`src/rtl/muldiv_sequencer_if.sv`:
```
// Execute-stage handshake between the pipeline and the multiply/divide sequencer.
interface muldiv_sequencer_if #(parameter int XLEN = 32);
  logic            start;
  logic [3:0]      alu_sel;
  logic [XLEN-1:0] op_a;
  logic [XLEN-1:0] op_b;
  logic            flush;
  logic            stall;
  logic            done;
  logic [XLEN-1:0] result;

  modport master (output start, alu_sel, op_a, op_b, flush, input stall, done, result);
  modport slave  (input start, alu_sel, op_a, op_b, flush, output stall, done, result);
endinterface

```
`src/rtl/muldiv_sequencer.sv`:
```
// Iterative signed MUL/MULH/DIV/REM unit sharing one shift-add / restoring shift-subtract datapath.
// Holds the pipeline via stall and returns a one-cycle done strobe with a held result.
module muldiv_sequencer #(
  parameter int XLEN = 32
) (
  input  logic               clk,
  input  logic               rst,
  muldiv_sequencer_if.slave  bus
);
  localparam int CW = $clog2(XLEN);
  localparam logic [1:0] S_IDLE = 2'd0;
  localparam logic [1:0] S_RUN  = 2'd1;
  localparam logic [1:0] S_FIX  = 2'd2;
  localparam logic [1:0] S_DONE = 2'd3;

  logic [1:0]      r_state;
  logic [CW-1:0]   r_cnt;
  logic [1:0]      r_op;     // 0 MUL, 1 MULH, 2 DIV, 3 REM
  logic            r_sa, r_sb;
  logic [XLEN-1:0] r_hi, r_lo, r_m;
  logic [XLEN-1:0] r_result;

  logic            w_sel_ok, w_is_div, w_accept, w_div0, w_ovf, w_special;
  logic [XLEN-1:0] w_abs_a, w_abs_b;
  logic [XLEN:0]   w_sum, w_sh, w_dif;
  logic            w_qbit;
  logic [2*XLEN-1:0] w_prod_s;
  logic [XLEN-1:0] w_quo, w_rem, w_fix;

  assign w_sel_ok  = (bus.alu_sel >= 4'd7) && (bus.alu_sel <= 4'd10);
  assign w_is_div  = (bus.alu_sel == 4'd9) || (bus.alu_sel == 4'd10);
  assign w_accept  = (r_state == S_IDLE) && bus.start && w_sel_ok && !bus.flush;
  assign w_abs_a   = bus.op_a[XLEN-1] ? (XLEN'(0) - bus.op_a) : bus.op_a;
  assign w_abs_b   = bus.op_b[XLEN-1] ? (XLEN'(0) - bus.op_b) : bus.op_b;
  assign w_div0    = (bus.op_b == '0);
  assign w_ovf     = (bus.op_a == {1'b1, {(XLEN-1){1'b0}}}) && (bus.op_b == '1);
  assign w_special = w_is_div && (w_div0 || w_ovf);

  // Multiply step: conditionally add multiplicand into the high half, then shift the pair right.
  assign w_sum  = {1'b0, r_hi} + (r_lo[0] ? {1'b0, r_m} : '0);
  // Divide step: shift next dividend bit into the partial remainder, keep the difference if no borrow.
  assign w_sh   = {r_hi, r_lo[XLEN-1]};
  assign w_dif  = w_sh - {1'b0, r_m};
  assign w_qbit = ~w_dif[XLEN];

  assign w_prod_s = (r_sa ^ r_sb) ? ((2*XLEN)'(0) - {r_hi, r_lo}) : {r_hi, r_lo};
  assign w_quo    = (r_sa ^ r_sb) ? (XLEN'(0) - r_lo) : r_lo;
  assign w_rem    = r_sa ? (XLEN'(0) - r_hi) : r_hi;

  always_comb begin
    w_fix = '0;
    case (r_op)
      2'd0:    w_fix = w_prod_s[XLEN-1:0];
      2'd1:    w_fix = w_prod_s[2*XLEN-1:XLEN];
      2'd2:    w_fix = w_quo;
      default: w_fix = w_rem;
    endcase
  end

  always_ff @(posedge clk) begin
    if (rst) begin
      r_state  <= S_IDLE;
      r_cnt    <= '0;
      r_op     <= '0;
      r_sa     <= 1'b0;
      r_sb     <= 1'b0;
      r_hi     <= '0;
      r_lo     <= '0;
      r_m      <= '0;
      r_result <= '0;
    end else if (bus.flush) begin
      r_state <= S_IDLE;
      r_cnt   <= '0;
    end else begin
      case (r_state)
        S_IDLE: if (w_accept) begin
          r_op  <= bus.alu_sel[1:0] + 2'd1;
          r_cnt <= '0;
          if (w_special) begin
            // Quotient/remainder preloaded in final form; clearing signs bypasses correction.
            r_state <= S_FIX;
            r_sa    <= 1'b0;
            r_sb    <= 1'b0;
            r_lo    <= w_div0 ? '1 : bus.op_a;
            r_hi    <= w_div0 ? bus.op_a : '0;
          end else begin
            r_state <= S_RUN;
            r_sa    <= bus.op_a[XLEN-1];
            r_sb    <= bus.op_b[XLEN-1];
            r_hi    <= '0;
            r_lo    <= w_is_div ? w_abs_a : w_abs_b;
            r_m     <= w_is_div ? w_abs_b : w_abs_a;
          end
        end
        S_RUN: begin
          if (!r_op[1]) begin
            {r_hi, r_lo} <= {w_sum, r_lo[XLEN-1:1]};
          end else begin
            r_hi <= w_qbit ? w_dif[XLEN-1:0] : w_sh[XLEN-1:0];
            r_lo <= {r_lo[XLEN-2:0], w_qbit};
          end
          if (r_cnt == CW'(XLEN-1)) begin
            r_state <= S_FIX;
            r_cnt   <= '0;
          end else begin
            r_cnt <= r_cnt + 1'b1;
          end
        end
        S_FIX: begin
          r_result <= w_fix;
          r_state  <= S_DONE;
        end
        default: r_state <= S_IDLE;
      endcase
    end
  end

  assign bus.stall  = !bus.flush && (w_accept || r_state == S_RUN || r_state == S_FIX);
  assign bus.done   = (r_state == S_DONE);
  assign bus.result = r_result;
endmodule

```
`src/flat_wrapper.sv`:
```
// flat-port wrapper written by rule: the top's interface ports become plain ports
module muldiv_sequencer_flat 
#(
  parameter int XLEN = 32
)
  (clk, rst, bus_start, bus_alu_sel, bus_op_a, bus_op_b, bus_flush, bus_stall, bus_done, bus_result);
  muldiv_sequencer_if #(.XLEN(XLEN)) bus_i ();
  input  logic clk;
  input  logic rst;
  input wire logic [$bits(bus_i.start)-1:0] bus_start;
  input wire logic [$bits(bus_i.alu_sel)-1:0] bus_alu_sel;
  input wire logic [$bits(bus_i.op_a)-1:0] bus_op_a;
  input wire logic [$bits(bus_i.op_b)-1:0] bus_op_b;
  input wire logic [$bits(bus_i.flush)-1:0] bus_flush;
  output wire logic [$bits(bus_i.stall)-1:0] bus_stall;
  output wire logic [$bits(bus_i.done)-1:0] bus_done;
  output wire logic [$bits(bus_i.result)-1:0] bus_result;
  assign bus_i.start = bus_start;
  assign bus_i.alu_sel = bus_alu_sel;
  assign bus_i.op_a = bus_op_a;
  assign bus_i.op_b = bus_op_b;
  assign bus_i.flush = bus_flush;
  assign bus_stall = bus_i.stall;
  assign bus_done = bus_i.done;
  assign bus_result = bus_i.result;
  muldiv_sequencer #(.XLEN(XLEN)) u_core (.clk(clk), .rst(rst), .bus(bus_i));
endmodule
```
`config.mk`:
```
export PLATFORM = asap7
export DESIGN_NAME = muldiv_sequencer_flat
export DESIGN_NICKNAME = d
export VERILOG_FILES = /design/src/rtl/muldiv_sequencer_if.sv /design/src/rtl/muldiv_sequencer.sv /design/src/flat_wrapper.sv
export SDC_FILE = /design/constraint.sdc
export NUM_CORES = 1
export LEC_CHECK = 0
export BUFFER_PORTS_ARGS = -buffer_cell BUFx2_ASAP7_75t_R
export CORE_MARGIN = 1.5
export CORE_UTILIZATION = 50
export CORNER = BC
export DETAILED_ROUTE_END_ITERATION = 12
export GPL_TIMING_DRIVEN = 0
export PLACE_DENSITY = 0.69
export SETUP_SLACK_MARGIN = 2.0
export SKIP_CTS_REPAIR_TIMING = 1
export SLEW_MARGIN = 20
export SYNTH_ARGS = -nofsm -noshare
export SYNTH_HDL_FRONTEND = slang
export SYNTH_SLANG_ARGS = --single-unit
export TNS_END_PERCENT = 20
```
`constraint.sdc`:
```
# times in ps, capacitances in fF
create_clock -name clk -period 520 [get_ports clk]
set_input_delay 52 -clock clk [delete_from_list [all_inputs] [get_ports clk]]
set_output_delay 52 -clock clk [all_outputs]
set_load 1 [all_outputs]
```
==> results of run 1 <==
==> layout make-up <==
cell class / count / area (um^2)
multi-input cells: 1894 / 214
well taps: 172 / 5.02
clock buffers: 24 / 6.95
fillers: 3007 / 249
flip-flops and latches: 139 / 40.5
inverters: 137 / 6.01
clock inverters: 8 / 1.01
repair buffers: 105 / 7.65
plain buffers: 214 / 16.7
==> cells by family after synthesis <==
| family | count (synthesis) | share of synthesized area |
|---|---|---|
| DFF | 139 | 0.146 |
| adders and majority gates | 39 | 0.0190 |
| buffers and inverters | 355 | 0.0826 |
| AOI/OAI and AO/OA | 740 | 0.307 |
| xor gates and xnor gates | 283 | 0.164 |
| and+or+nand+nor | 832 | 0.281 |
==> metrics by stage <==
step           setup WS (ps)  cell area [um^2]  std cells
6_report                78.8               298       2693
5_1_grt                 18.8               298       2693
4_1_cts                -42.7               298       2697
3_5_place_dp           -44.0               290       2665
3_3_place_gp           -41.0               290       2665
2_1_floorplan           45.9               278       2388
==> cell usage in the layout, fill, tap and decap left out, drive strengths merged, types with 32 or more instances in the layout <==
master  Yosys  layout
INV       137     144
OA21      131     131
MAJ        37      37
OAI21      36      36
BUF       218     343
DFFHQN    139     139
XNOR2     247     247
OR2        78      78
OR4        46      46
AND2      175     175
NOR2       72      72
AOI211     32      32
NAND2      91      91
OA211      97      97
AO21      238     238
AND4       62      62
AND3      116     116
AO221      58      58
AO32       37      37
OR3       126     126
XOR2       36      36
==> critical path, stage by stage (launching register included) <==
cell	delay [ps]
DFFHQNx1	34
BUFx3	20
BUFx3	35
BUFx5	44
OR3x1	38
FAx1	29
INVx1	22
OR4x1	29
OA21x2	16
AO31x2	20
AO21x1	30
AOI211x1	21
AND2x2	23
XNOR2x2	22
AOI221x1	14
AOI211x1	13
==> registers in the layout, summed over array words and instances (netlist names) <==
| register | count |
|---|---|
| u_core.r_sa | 1 |
| u_core.r_cnt | 5 |
| u_core.r_lo | 32 |
| u_core.r_hi | 32 |
| u_core.r_sb | 1 |
| u_core.r_m | 32 |
| u_core.r_state | 2 |
| u_core.r_op | 2 |
| u_core.bus.result | 32 |
==> routing by layer <==
layer  up-vias  share of wire  routed length, um  GRT usage
M1        8881              -                  -          -
M7           -        0.00020                  2          0
M2       13900           0.31               3130      0.356
M6           6         0.0027                 27    0.00131
M3        2787           0.47               4770      0.335
M4         332           0.18               1800     0.0814
M5          29          0.037                376     0.0427
==> report_power, final <==
| group | internal (uW) | switching, uW | total, uW |
|---|---|---|---|
| combinational | 236 | 252 | 488 |
| clock | 395 | 219 | 614 |
| sequential | 414 | 7.03 | 421 |
| total | 1040 | 478 | 1520 |
==> worst max-delay path by stage <==
stage,from,end,slack (ps),cells after the start
2_1_floorplan,u_core.r_lo[0],u_core.r_hi[27],46,19
3_3_place_gp,u_core.r_lo[0],u_core.r_hi[27],-41,19
3_5_place_dp,u_core.r_lo[0],u_core.r_hi[27],-44,19
4_1_cts,u_core.r_lo[0],u_core.r_hi[29],-43,19
5_1_grt,u_core.r_lo[0],u_core.r_hi[29],19,15
6_report,u_core.r_lo[0],u_core.r_hi[29],79,15
==> results.txt, run 1 <==
STA puts the critical path data required time at approximately 570 ps. The final standard cell utilization of the core is 0.545. Setup repair after global routing left no endpoint under its margin.

The max capacitance violation total is 0. The headroom to the max-slew limit came out at 0.675. The first global-routing pass estimated 14100 um of wire. The final wirelength came out at 10100 um. The startpoint of the most critical hold path is bus_flush.

The total vias in the final route is 26000. The HPWL after detailed placement came out at approximately 8200 um. For this run, the number of Yosys warnings is 1. The part of the cycle the worst path needs is 0.849.

The number of port buffers is 105. The number of buffers created by CTS came out at 17. The net total in the final layout is 2582. The congestion estimate from routability-driven global placement came to 0.712.

The standby leakage power came out at 0.231 uW. Clock tree synthesis selected as its root buffer the cell BUFx8. STA classifies the critical path endpoint as a flip-flop. The antenna diode instance count came out at 0.

The remaining global-route overflow is 0. The area of the die came out at a little over 700 um^2. The instance count along the most critical hold path came out at 3. Yosys attributes the largest share of cell area to DFFHQNx1 (15%), XNOR2x2 (14%), AO21x1 (7.5%). The fraction of final layout cells sized beyond drive strength 1 came out at 0.479. The vertical die dimension came out at 26.6 um. The CTS H-tree depth is 4. The number of pins exceeding their max-slew limit in the final report came to 0.

The layout-stage area growth over the synthesis result is 7.34%. The worst setup path is launched from a flip-flop. In this run the worst path has a maximum fanout of 37. At the worst endpoint, the arrival time is 488 ps. The count of cells along the worst register-to-register path is 15. The count of unique library cells instantiated by Yosys came out at 56. The reg-to-reg endpoint is u_core.r_hi[29]. The post-synthesis average cell area is 0.116 um^2. The clock period could shrink to around 440 ps. The power density over the cells is 5110 nW/um^2. Entering global routing, the biggest net connects 17 pins. The top cell type's share of synthesized area came out at 0.146. The startpoint identified for the worst register-to-register timing path is u_core.r_lo[0].

The synthesized netlist net count came out at 2462. The largest buffer count on any clock path came out at 2. The clock insertion delay at the later pin of the skew report came out at 66 ps. For this run, design rule violations remaining after detail routing come to 0. The share of the Yosys chip area taken by registers is 0.146. The path class of the tightest hold or removal check is in2reg. The pin slew with the least headroom to its limit is 104 ps. TritonCTS built the clock tree. Ranked by instance count, the synthesized netlist is headed by XNOR2x2 (238), AO21x1 (237), BUFx2 (183), AND2x2 (172), DFFHQNx1 (139).

The total number of placement rows came out at 86. The most numerous cell in the Yosys netlist is XNOR2x2. The x dimension of the die is around 27 um. The final antenna-violating net count is 0. The worst hold path terminates at u_core.r_cnt[1]. The number of global-route vias before repair came out at roughly 22000.

Of all cell types, the one taking the most synthesized area is DFFHQNx1. Synthesis inferred between 100 and 150 register bits. The synthesized instance count came out at about 2400. The smallest hold slack is approximately 25 ps. By startpoint and endpoint, the worst setup path is classified as reg2reg. The run finished with clean final reports. The clock slew seen by the registers of the worst setup and hold paths is 12 ps. The post-synthesis cell area came out at approximately 280 um^2. Setup violations remaining at the end of the flow were counted as 0. In the synthesized netlist the dominant register cell turns out to be DFFHQNx1. The number of detailed-routing iterations run before antenna repair is 4. The setup check on the worst reg-to-reg path leaves a slack of 79 ps. The global routing usage summed across all routing layers came out at 0.168.

The post-route total power is 1520 uW. The effective utilization at floorplan is 0.508. The achievable clock frequency came out at 2270 MHz. The number of sinks on the clock net came out at ~140. The vias per cell is 9.64. Counting flops with an async set or reset pin after synthesis yields a share of 0. IR analysis of the VDD net gives a maximum drop of 2560 uV.

The number of hold violations in the final report came out at 0. The setup TNS came out at 0 ps. The worst-case clock skew came out at approximately 9.6 ps. The DRC violation total after the first TritonRoute iteration came out at 859. The core area came out at ~550 um^2. Dividing the detail-routed wire length by the instance count gives 3.75 um. The number of top-level pins is 106.
Note: power is estimated with default switching activity, not from simulation.
==> run 2, diff against run 1 <==
Settings changed: ABC_AREA set to 1.
Clock period 520 ps to 415 ps, I/O delays scaled along.
==> run 2 against run 1 <==
  * Core utilization decreased by 0.57 points
  * Clock skew increased by 2.5 ps
  * Count of clock-buffer cells in the layout decreased by 6
==> results.txt, run 2 <==
The setup TNS came to 0 ps (unchanged). The remaining global-route overflow was 0 (unchanged). The clock tree from TritonCTS is built. The number of top-level pins came out at 106 (unchanged). The vertical die dimension came out at 28.0 um (+5.4%). The share of flip-flops with an asynchronous set or reset came out at 0 (unchanged). The top cell type's share of synthesized area was 0.130 (-0.0164).

The power density over the cells came out at 6210 nW/um^2 (+22%). The global routing usage summed across all routing layers is 0.150 (-0.0173). The sequential cell area fraction in the yosys report is 0.130 (-0.0164). The maximum fanout encountered on the critical timing path came out at 10 (-73%). The adder and majority cell fraction of the synthesized area came out at 0.00131 (-0.0177). The endpoint identified for the worst register-to-register timing path is u_core.r_hi[31]. The number of hold violations in the final report was 0 (unchanged).

M2 is the most crowded layer. The largest buffer count on any clock path came out at 2 (unchanged). The headroom to the max-slew limit came out at 0.688 (+0.0133). The global-route M4 utilization came to 0.0528 (-0.0286).

The xor-xnor portion of the synthesized cell area is 0.0925 (-0.0715). The antenna diode instance count came out at 0 (unchanged). The area fraction in compound gates after synthesis was 0.358 (+0.0502). The number of global-route vias before repair came out at 23900 (+9.6%). The HPWL after detailed placement came to 8570 um (+4.9%). The class of the most critical hold timing path is in2reg. The time the final worst path needs with I/O delays and setup is 373 ps (-67.8 ps). The root buffer selected by CTS is BUFx8.

The number of sinks on the clock net is 139 (unchanged). The standby leakage power is 0.242 uW (+5.1%). The CTS H-tree depth came to 4 (unchanged). From synthesis to final layout, the design area changed by 6.91%. The x dimension of the die is 28.0 um (+5.4%). The synthesized netlist net count came to 3046 (+24%). The most numerous cell in the Yosys netlist is INVx1. The global-route wire length before repair is 14300 um (+1.8%). The final wirelength came out at 10100 um (-0.51%). The pin slew with the least headroom to its limit came out at 99.7 ps (-4.26 ps). By area the synthesized netlist is led by DFFHQNx1 (13%), AOI21x1 (12%), OAI21x1 (12%). The total number of placement rows was 92 (+7.0%). The synthesized instance count came out at 2972 (+24%). The core area came out at 620 um^2 (+13%). The arrival time reported for the critical path endpoint is 422 ps (-66 ps). The cell taking the most area after synthesis is DFFHQNx1. The clock slew seen by the registers of the worst setup and hold paths is 11 ps (about the same).

The worst-case clock skew is 12.1 ps (+2.52 ps). The library cells used most frequently in the layout, excluding fill and tap cells, are INVx1 (373), NAND2x1 (356), NOR2x1 (328), AOI21x1 (328), OAI21x1 (313). The highest ir drop seen on vdd came out at 3770 uV (+47%).

The vias per cell is 8.27 (-14%). The post-detailed-route wirelength per cell came out at 3.06 um (-19%). The number of buffers created by CTS came out at 17 (unchanged). The clock insertion delay at the later pin of the skew report is 69 ps (+3 ps).

The commonest cells after synthesis are INVx1 (373), NAND2x1 (356), AOI21x1 (328), NOR2x1 (328), OAI21x1 (313). The run finished with clean final reports. The net total in the final layout came out at 3169 (+23%).

The post-synthesis share of cell area spent on and, or, nand and nor gates was 0.315 (+0.0343). The count of cells along the worst register-to-register path is 13 (-2). The final standard cell utilization of the core is 0.539 (-0.00568). The count of unique library cells instantiated by Yosys is 42 (-25%). The max capacitance violation total is 0 (unchanged). The number of port buffers came out at 103 (-1.9%). The most used flip-flop cell after synthesis is DFFHQNx1. The total of warnings raised by yosys came to 1 (unchanged). The total setup violations reported at the end of the flow is 0 (unchanged). The area of the die is 784 um^2 (+11%). The capturing instance or port of the critical path is u_core.r_hi[31]. The DRC violation total after the first TritonRoute iteration came out at 406 (-53%). The M3 capacity usage during global routing came to 0.310 (-0.0251).

The slack of the worst reg-to-reg path is 42 ps (-37 ps). The effective utilization at floorplan is 0.504 (-0.00327). The routing usage on M2 came out at 0.320 (-0.0354). The total of flip-flops plus latches after synthesis came out at 139 (unchanged).

The post-synthesis average cell area came out at 0.105 um^2 (-9.5%). The startpoint of the worst register-to-register path is u_core.r_hi[27]. The part of the cycle the worst path needs is 0.900 (+0.0514). The number of detailed-routing iterations run before antenna repair is 4 (unchanged). The critical path starts at u_core.r_hi[27]. The achievable clock frequency is 2680 MHz (+18%). The global placement routability congestion came out at 0.695 (-2.5%). The pin count of the biggest net entering global routing is 17 (unchanged). Setup repair after global routing left no endpoint under its margin. The fraction of final layout cells sized beyond drive strength 1 came to 0.256 (-0.223).

The post-synthesis cell area came out at 313 um^2 (+13%). The critical path startpoint category is a flip-flop. The number of pins exceeding their max-slew limit in the final report is 0 (unchanged). By area, the combinational part of the netlist is dominated by compound AO/OA/AOI/OAI gates.

The final antenna-violating net count is 0 (unchanged). The library cell used most frequently in the layout, excluding fill and tap cells, is INVx1. The worst setup path is of the reg2reg kind. The required time at the endpoint of the critical path came out at 463 ps (-103 ps). The total vias in the final route is 27200 (+4.8%). The critical path endpoint category is a flip-flop.

The count of unresolved DRC violations after routing is 0 (unchanged).
-- run 2: worst min path at each step --
stage	cells past startpoint	end	slack (ps)	from
CTS	2	u_core.r_op[0]	-10	bus_alu_sel[0]
floorplan	1	u_core.r_op[0]	37	bus_alu_sel[0]
finish	3	u_core.r_op[0]	5	bus_alu_sel[0]
global route	3	u_core.r_state[1]	2	bus_flush
detailed placement	1	u_core.bus.result[1]	44	u_core.bus.result[1]
global placement	1	u_core.bus.result[1]	44	u_core.bus.result[1]
-- run 2: metal layers --
layer  vias up  part of all wire  routed length, um
M7           -                 0                  0
M6           0            0.0019                 19
M5          14             0.044                446
M4         295              0.14               1360
M3        2257              0.49               4920
M2       14700              0.33               3310
M1        9936                 -                  -
-- run 2: final cells by class --
cell class                 count  area, um^2
multi-input combinational   2268         240
clock inverter                14        2.92
timing repair buffer         104        7.58
fill                        3354         285
tap                          184        5.37
clock buffer                  18        5.74
inverter                     398        17.8
buffer                       167        14.6
sequential                   139        40.5
-- run 2: metrics by stage --
stage	cell area [um^2]	total power, uW	worst slack (ps)	cells	hold WS [ps]
2_1_floorplan	313	1210	119	2972	37.4
3_3_place_gp	326	1330	61.0	3259	44.1
3_5_place_dp	326	1340	58.4	3259	43.6
4_1_cts	334	2070	53.0	3291	-9.53
5_1_grt	334	2120	44.9	3292	2.45
6_report	334	2080	41.5	3292	4.67
-- run 2: cells by family (layout without fill, tap and decap cells) --
family | Yosys count | in the layout
AND/OR/NAND/NOR | 1066 | 1066
flip-flops | 139 | 139
adder cells (fa/ha/maj) | 2 | 2
buffers and inverters | 565 | 701
AO/OA/AOI/OAI | 1020 | 1020
XOR/XNOR | 180 | 180
-- run 2: critical path, stage by stage, from the launching register on --
cell	delay [ps]
DFFHQNx1	63
INVx1	55
NAND2x1	32
AOI21x1	18
AOI21x1	13
OAI21x1	13
AOI21x1	18
NAND3x1	13
NAND2x2	21
BUFx4f	26
NOR2x1	15
OAI21x1	15
OAI21x1	14
AOI21x1	16
-- run 2: power breakdown --
part / total (uW) / switching, uW / internal [uW]
sequential: 534 / 12.2 / 522
clock: 746 / 309 / 437
combinational: 797 / 496 / 301
==> run 3, diff against run 2 <==
Settings changed: CORE_UTILIZATION 50 to 60, PLACE_DENSITY 0.69 to 0.8.
==> run 3 against run 2 <==
  * Non-clock buffer count rose by 1
  * First-iteration DRC count is 9.4% higher
  * Hold slack better by 0.60 ps
  * Cell count decreased by 0.46%
  * Core utilization increased by 11 points
  * Via count grew 0.57%
  * Clock power shrank 0.7%
  * Die area shrank 15%
  * Count of clock-buffer cells in the layout unchanged
  * Final area fell by 0.13%
  * Sequential cell count stayed put
  * Critical endpoint unchanged
==> results.txt, run 3 (synthesis results as in run 2) <==
The clock insertion delay at the later pin of the skew report is 65 ps (-4 ps). The final worst setup slack came out at 63.8 ps (+22.3 ps). The minimum setup slack after placement came to 77.0 ps (+18.6 ps). The setup TNS is 0 ps (unchanged). The highest ir drop seen on vdd is 4560 uV (+21%). The number of top-level pins came out at 106 (unchanged). The effective utilization at floorplan is 0.605 (+0.100). The total length of routed M3 wires came out at 4870 um (-1.2%). The count of cells along the worst register-to-register path is 17 (+4). The routed wire length on M4 came out at 1490 um (+9.2%). The remaining global-route overflow is 0 (unchanged).

The total number of cells along the worst setup path is 17 (+4). The worst setup path is launched from a flip-flop. The standby leakage power is 0.242 uW (about the same).

The global-route wire length before repair is 14300 um (-0.27%). The area of the die is 667 um^2 (-15%). The HPWL after detailed placement came out at 8380 um (-2.2%). The count of placed standard cells including taps came out at 3243 (-0.49%).

TritonCTS built the clock tree. Clock tree synthesis selected as its root buffer the cell BUFx8. The number of pins exceeding their max-slew limit in the final report came out at 0 (unchanged). The number of non-filler instances in the completed layout is 3277 (-0.46%).

The number of port buffers is 103 (unchanged). The part of the cycle the worst path needs is 0.846 (-0.0538). The CTS H-tree depth came to 4 (unchanged).

The run finished with clean final reports. Broken down by cell family, the worst path's largest delay share belongs to compound AO/OA/AOI/OAI gates. The fraction of final layout cells sized beyond drive strength 1 came to 0.256 (about the same). The achievable clock frequency is 2850 MHz (+6.4%). The time the final worst path needs with I/O delays and setup is 351 ps (-22.3 ps). The critical path start-end classification is reg2reg. The number of buffers created by CTS is 17 (unchanged). The library cell used most frequently in the layout, excluding fill and tap cells, is INVx1.

The total setup violations reported at the end of the flow came out at 0 (unchanged). The number of hold violations in the final report is 0 (unchanged). The number of sinks on the clock net is 139 (unchanged). The instance count along the most critical hold path came out at 3 (unchanged). The clock slew seen by the registers of the worst setup and hold paths came out at 12 ps (about the same).

The net total in the final layout is 3170 (+0.032%). The most numerous cell type found on the critical path is OAI21x1. The vias per cell is 8.35 (+1.0%).

The maximum fanout encountered on the critical timing path came to 10 (unchanged). The number of detailed-routing iterations run before antenna repair is 4 (unchanged). The pin slew with the least headroom to its limit came out at 93.1 ps (-6.56 ps). The uppermost metal layer occupied by signal nets is M7. The total vias in the final route is 27400 (+0.57%). The final antenna-violating net count came out at 0 (unchanged). The sum of routed wire segments on M2 came out at 2980 um (-9.9%). The count of unresolved DRC violations after routing is 0 (unchanged). The max capacitance violation total came out at 0 (unchanged). The DRC violation total after the first TritonRoute iteration came out at 444 (+9.4%).

The total number of placement rows is 84 (-8.7%). The largest buffer count on any clock path came to 2 (unchanged). The number of global-route vias before repair was 24100 (+1.2%). The vertical die dimension is 25.8 um (-7.8%). The critical path goes through BUFx2 > NAND2x1 > INVx1 > FAx1 > INVx1 > NOR2x1 > OAI21x1 > OAI21x1 > NAND2x1 > AOI21x1 > OAI21x1 > NAND2x2 > BUFx4f > NOR2x1 > OAI21x1 > OAI21x1 > AOI21x1.

From synthesis to final layout, the design area changed by 6.78%. The critical path's largest stage delay came to 34 ps (-29 ps). The power density over the cells came out at 6200 nW/um^2 (-0.14%). The slowest stage of the critical path is the DFFHQNx1 cell. The final wirelength is 9890 um (-1.7%). The worst-case clock skew came out at 7.36 ps (-4.72 ps). In this run the worst hold path is classified as in2reg.

The x dimension of the die was 25.8 um (-7.8%). Setup repair after global routing left no endpoint under its margin. The pin count of the biggest net entering global routing is 17 (unchanged). The antenna diode instance count came out at 0 (unchanged). The combined buffer and inverter count along the critical path came to 4 (+2). The global routing usage summed across all routing layers came out at 0.175 (+0.0245). The arrival time reported for the critical path endpoint is 400 ps (-22 ps).

The post-detailed-route wirelength per cell is 3.02 um (-1.3%). The headroom to the max-slew limit is 0.709 (+0.0205). The core area came out at 517 um^2 (-17%).

The critical path endpoint category is a flip-flop. The library cells used most frequently in the layout, excluding fill and tap cells, are INVx1 (373), NAND2x1 (356), NOR2x1 (328), AOI21x1 (328), OAI21x1 (313). The post-route total power came out at 2070 uW (-0.26%). The smallest hold slack is 5.27 ps (+0.602 ps). The global placement routability congestion is 0.725 (+4.4%). The required time at the endpoint of the critical path is 464 ps (about the same).
==> run 3: report_power, final <==
group | internal [uW] | switching, uW | total [uW]
combinational | 301 | 495 | 796
clock | 434 | 307 | 741
sequential | 522 | 12.3 | 534
total | 1260 | 814 | 2070
==> run 3: worst paths after layout <==
kind | from | end | slack, ps
setup / recovery | u_core.r_lo[31] | u_core.r_hi[31] | 64
hold / removal | bus_flush | u_core.r_state[1] | 5
setup reg to reg | u_core.r_lo[31] | u_core.r_hi[31] | 64
hold reg to reg | u_core.bus.result[1] | u_core.bus.result[1] | 45
==> run 3: through the flow <==
| step | instance area, um^2 | utilization |
|---|---|---|
| 3_3_place_gp | 325 | 0.629 |
| 4_1_cts | 334 | 0.646 |
| 5_1_grt | 334 | 0.646 |
| 6_report | 334 | 0.646 |
| 2_1_floorplan | 313 | - |
| 3_5_place_dp | 325 | 0.629 |
==> run 3: final cells by class <==
cell class,count,area (um^2)
Multi-Input combinational cell,2268,240
Tap cell,168,4.90
Fill cell,2812,183
Clock inverter,14,2.89
Buffer,167,14.6
Clock buffer,18,5.74
Sequential cell,139,40.5
Inverter,398,17.8
Timing Repair Buffer,105,7.65
==> run 3: worst reg2reg max path, stage delays in order, from the launching register on <==
cell      delay, ps
DFFHQNx1         34
BUFx2            24
NAND2x1          20
INVx1            12
FAx1             26
INVx1            16
NOR2x1           12
OAI21x1          15
OAI21x1          21
NAND2x1          15
AOI21x1          15
OAI21x1          12
NAND2x2          25
BUFx4f           28
NOR2x1           19
OAI21x1          17
OAI21x1          13
AOI21x1          16
==> run 3: routing by layer <==
layer,vias up,GRT usage
M7,-,0.00325
M6,4,0.000276
M5,22,0.0596
M4,397,0.0642
M3,2529,0.366
M2,14500,0.356
M1,9938,-
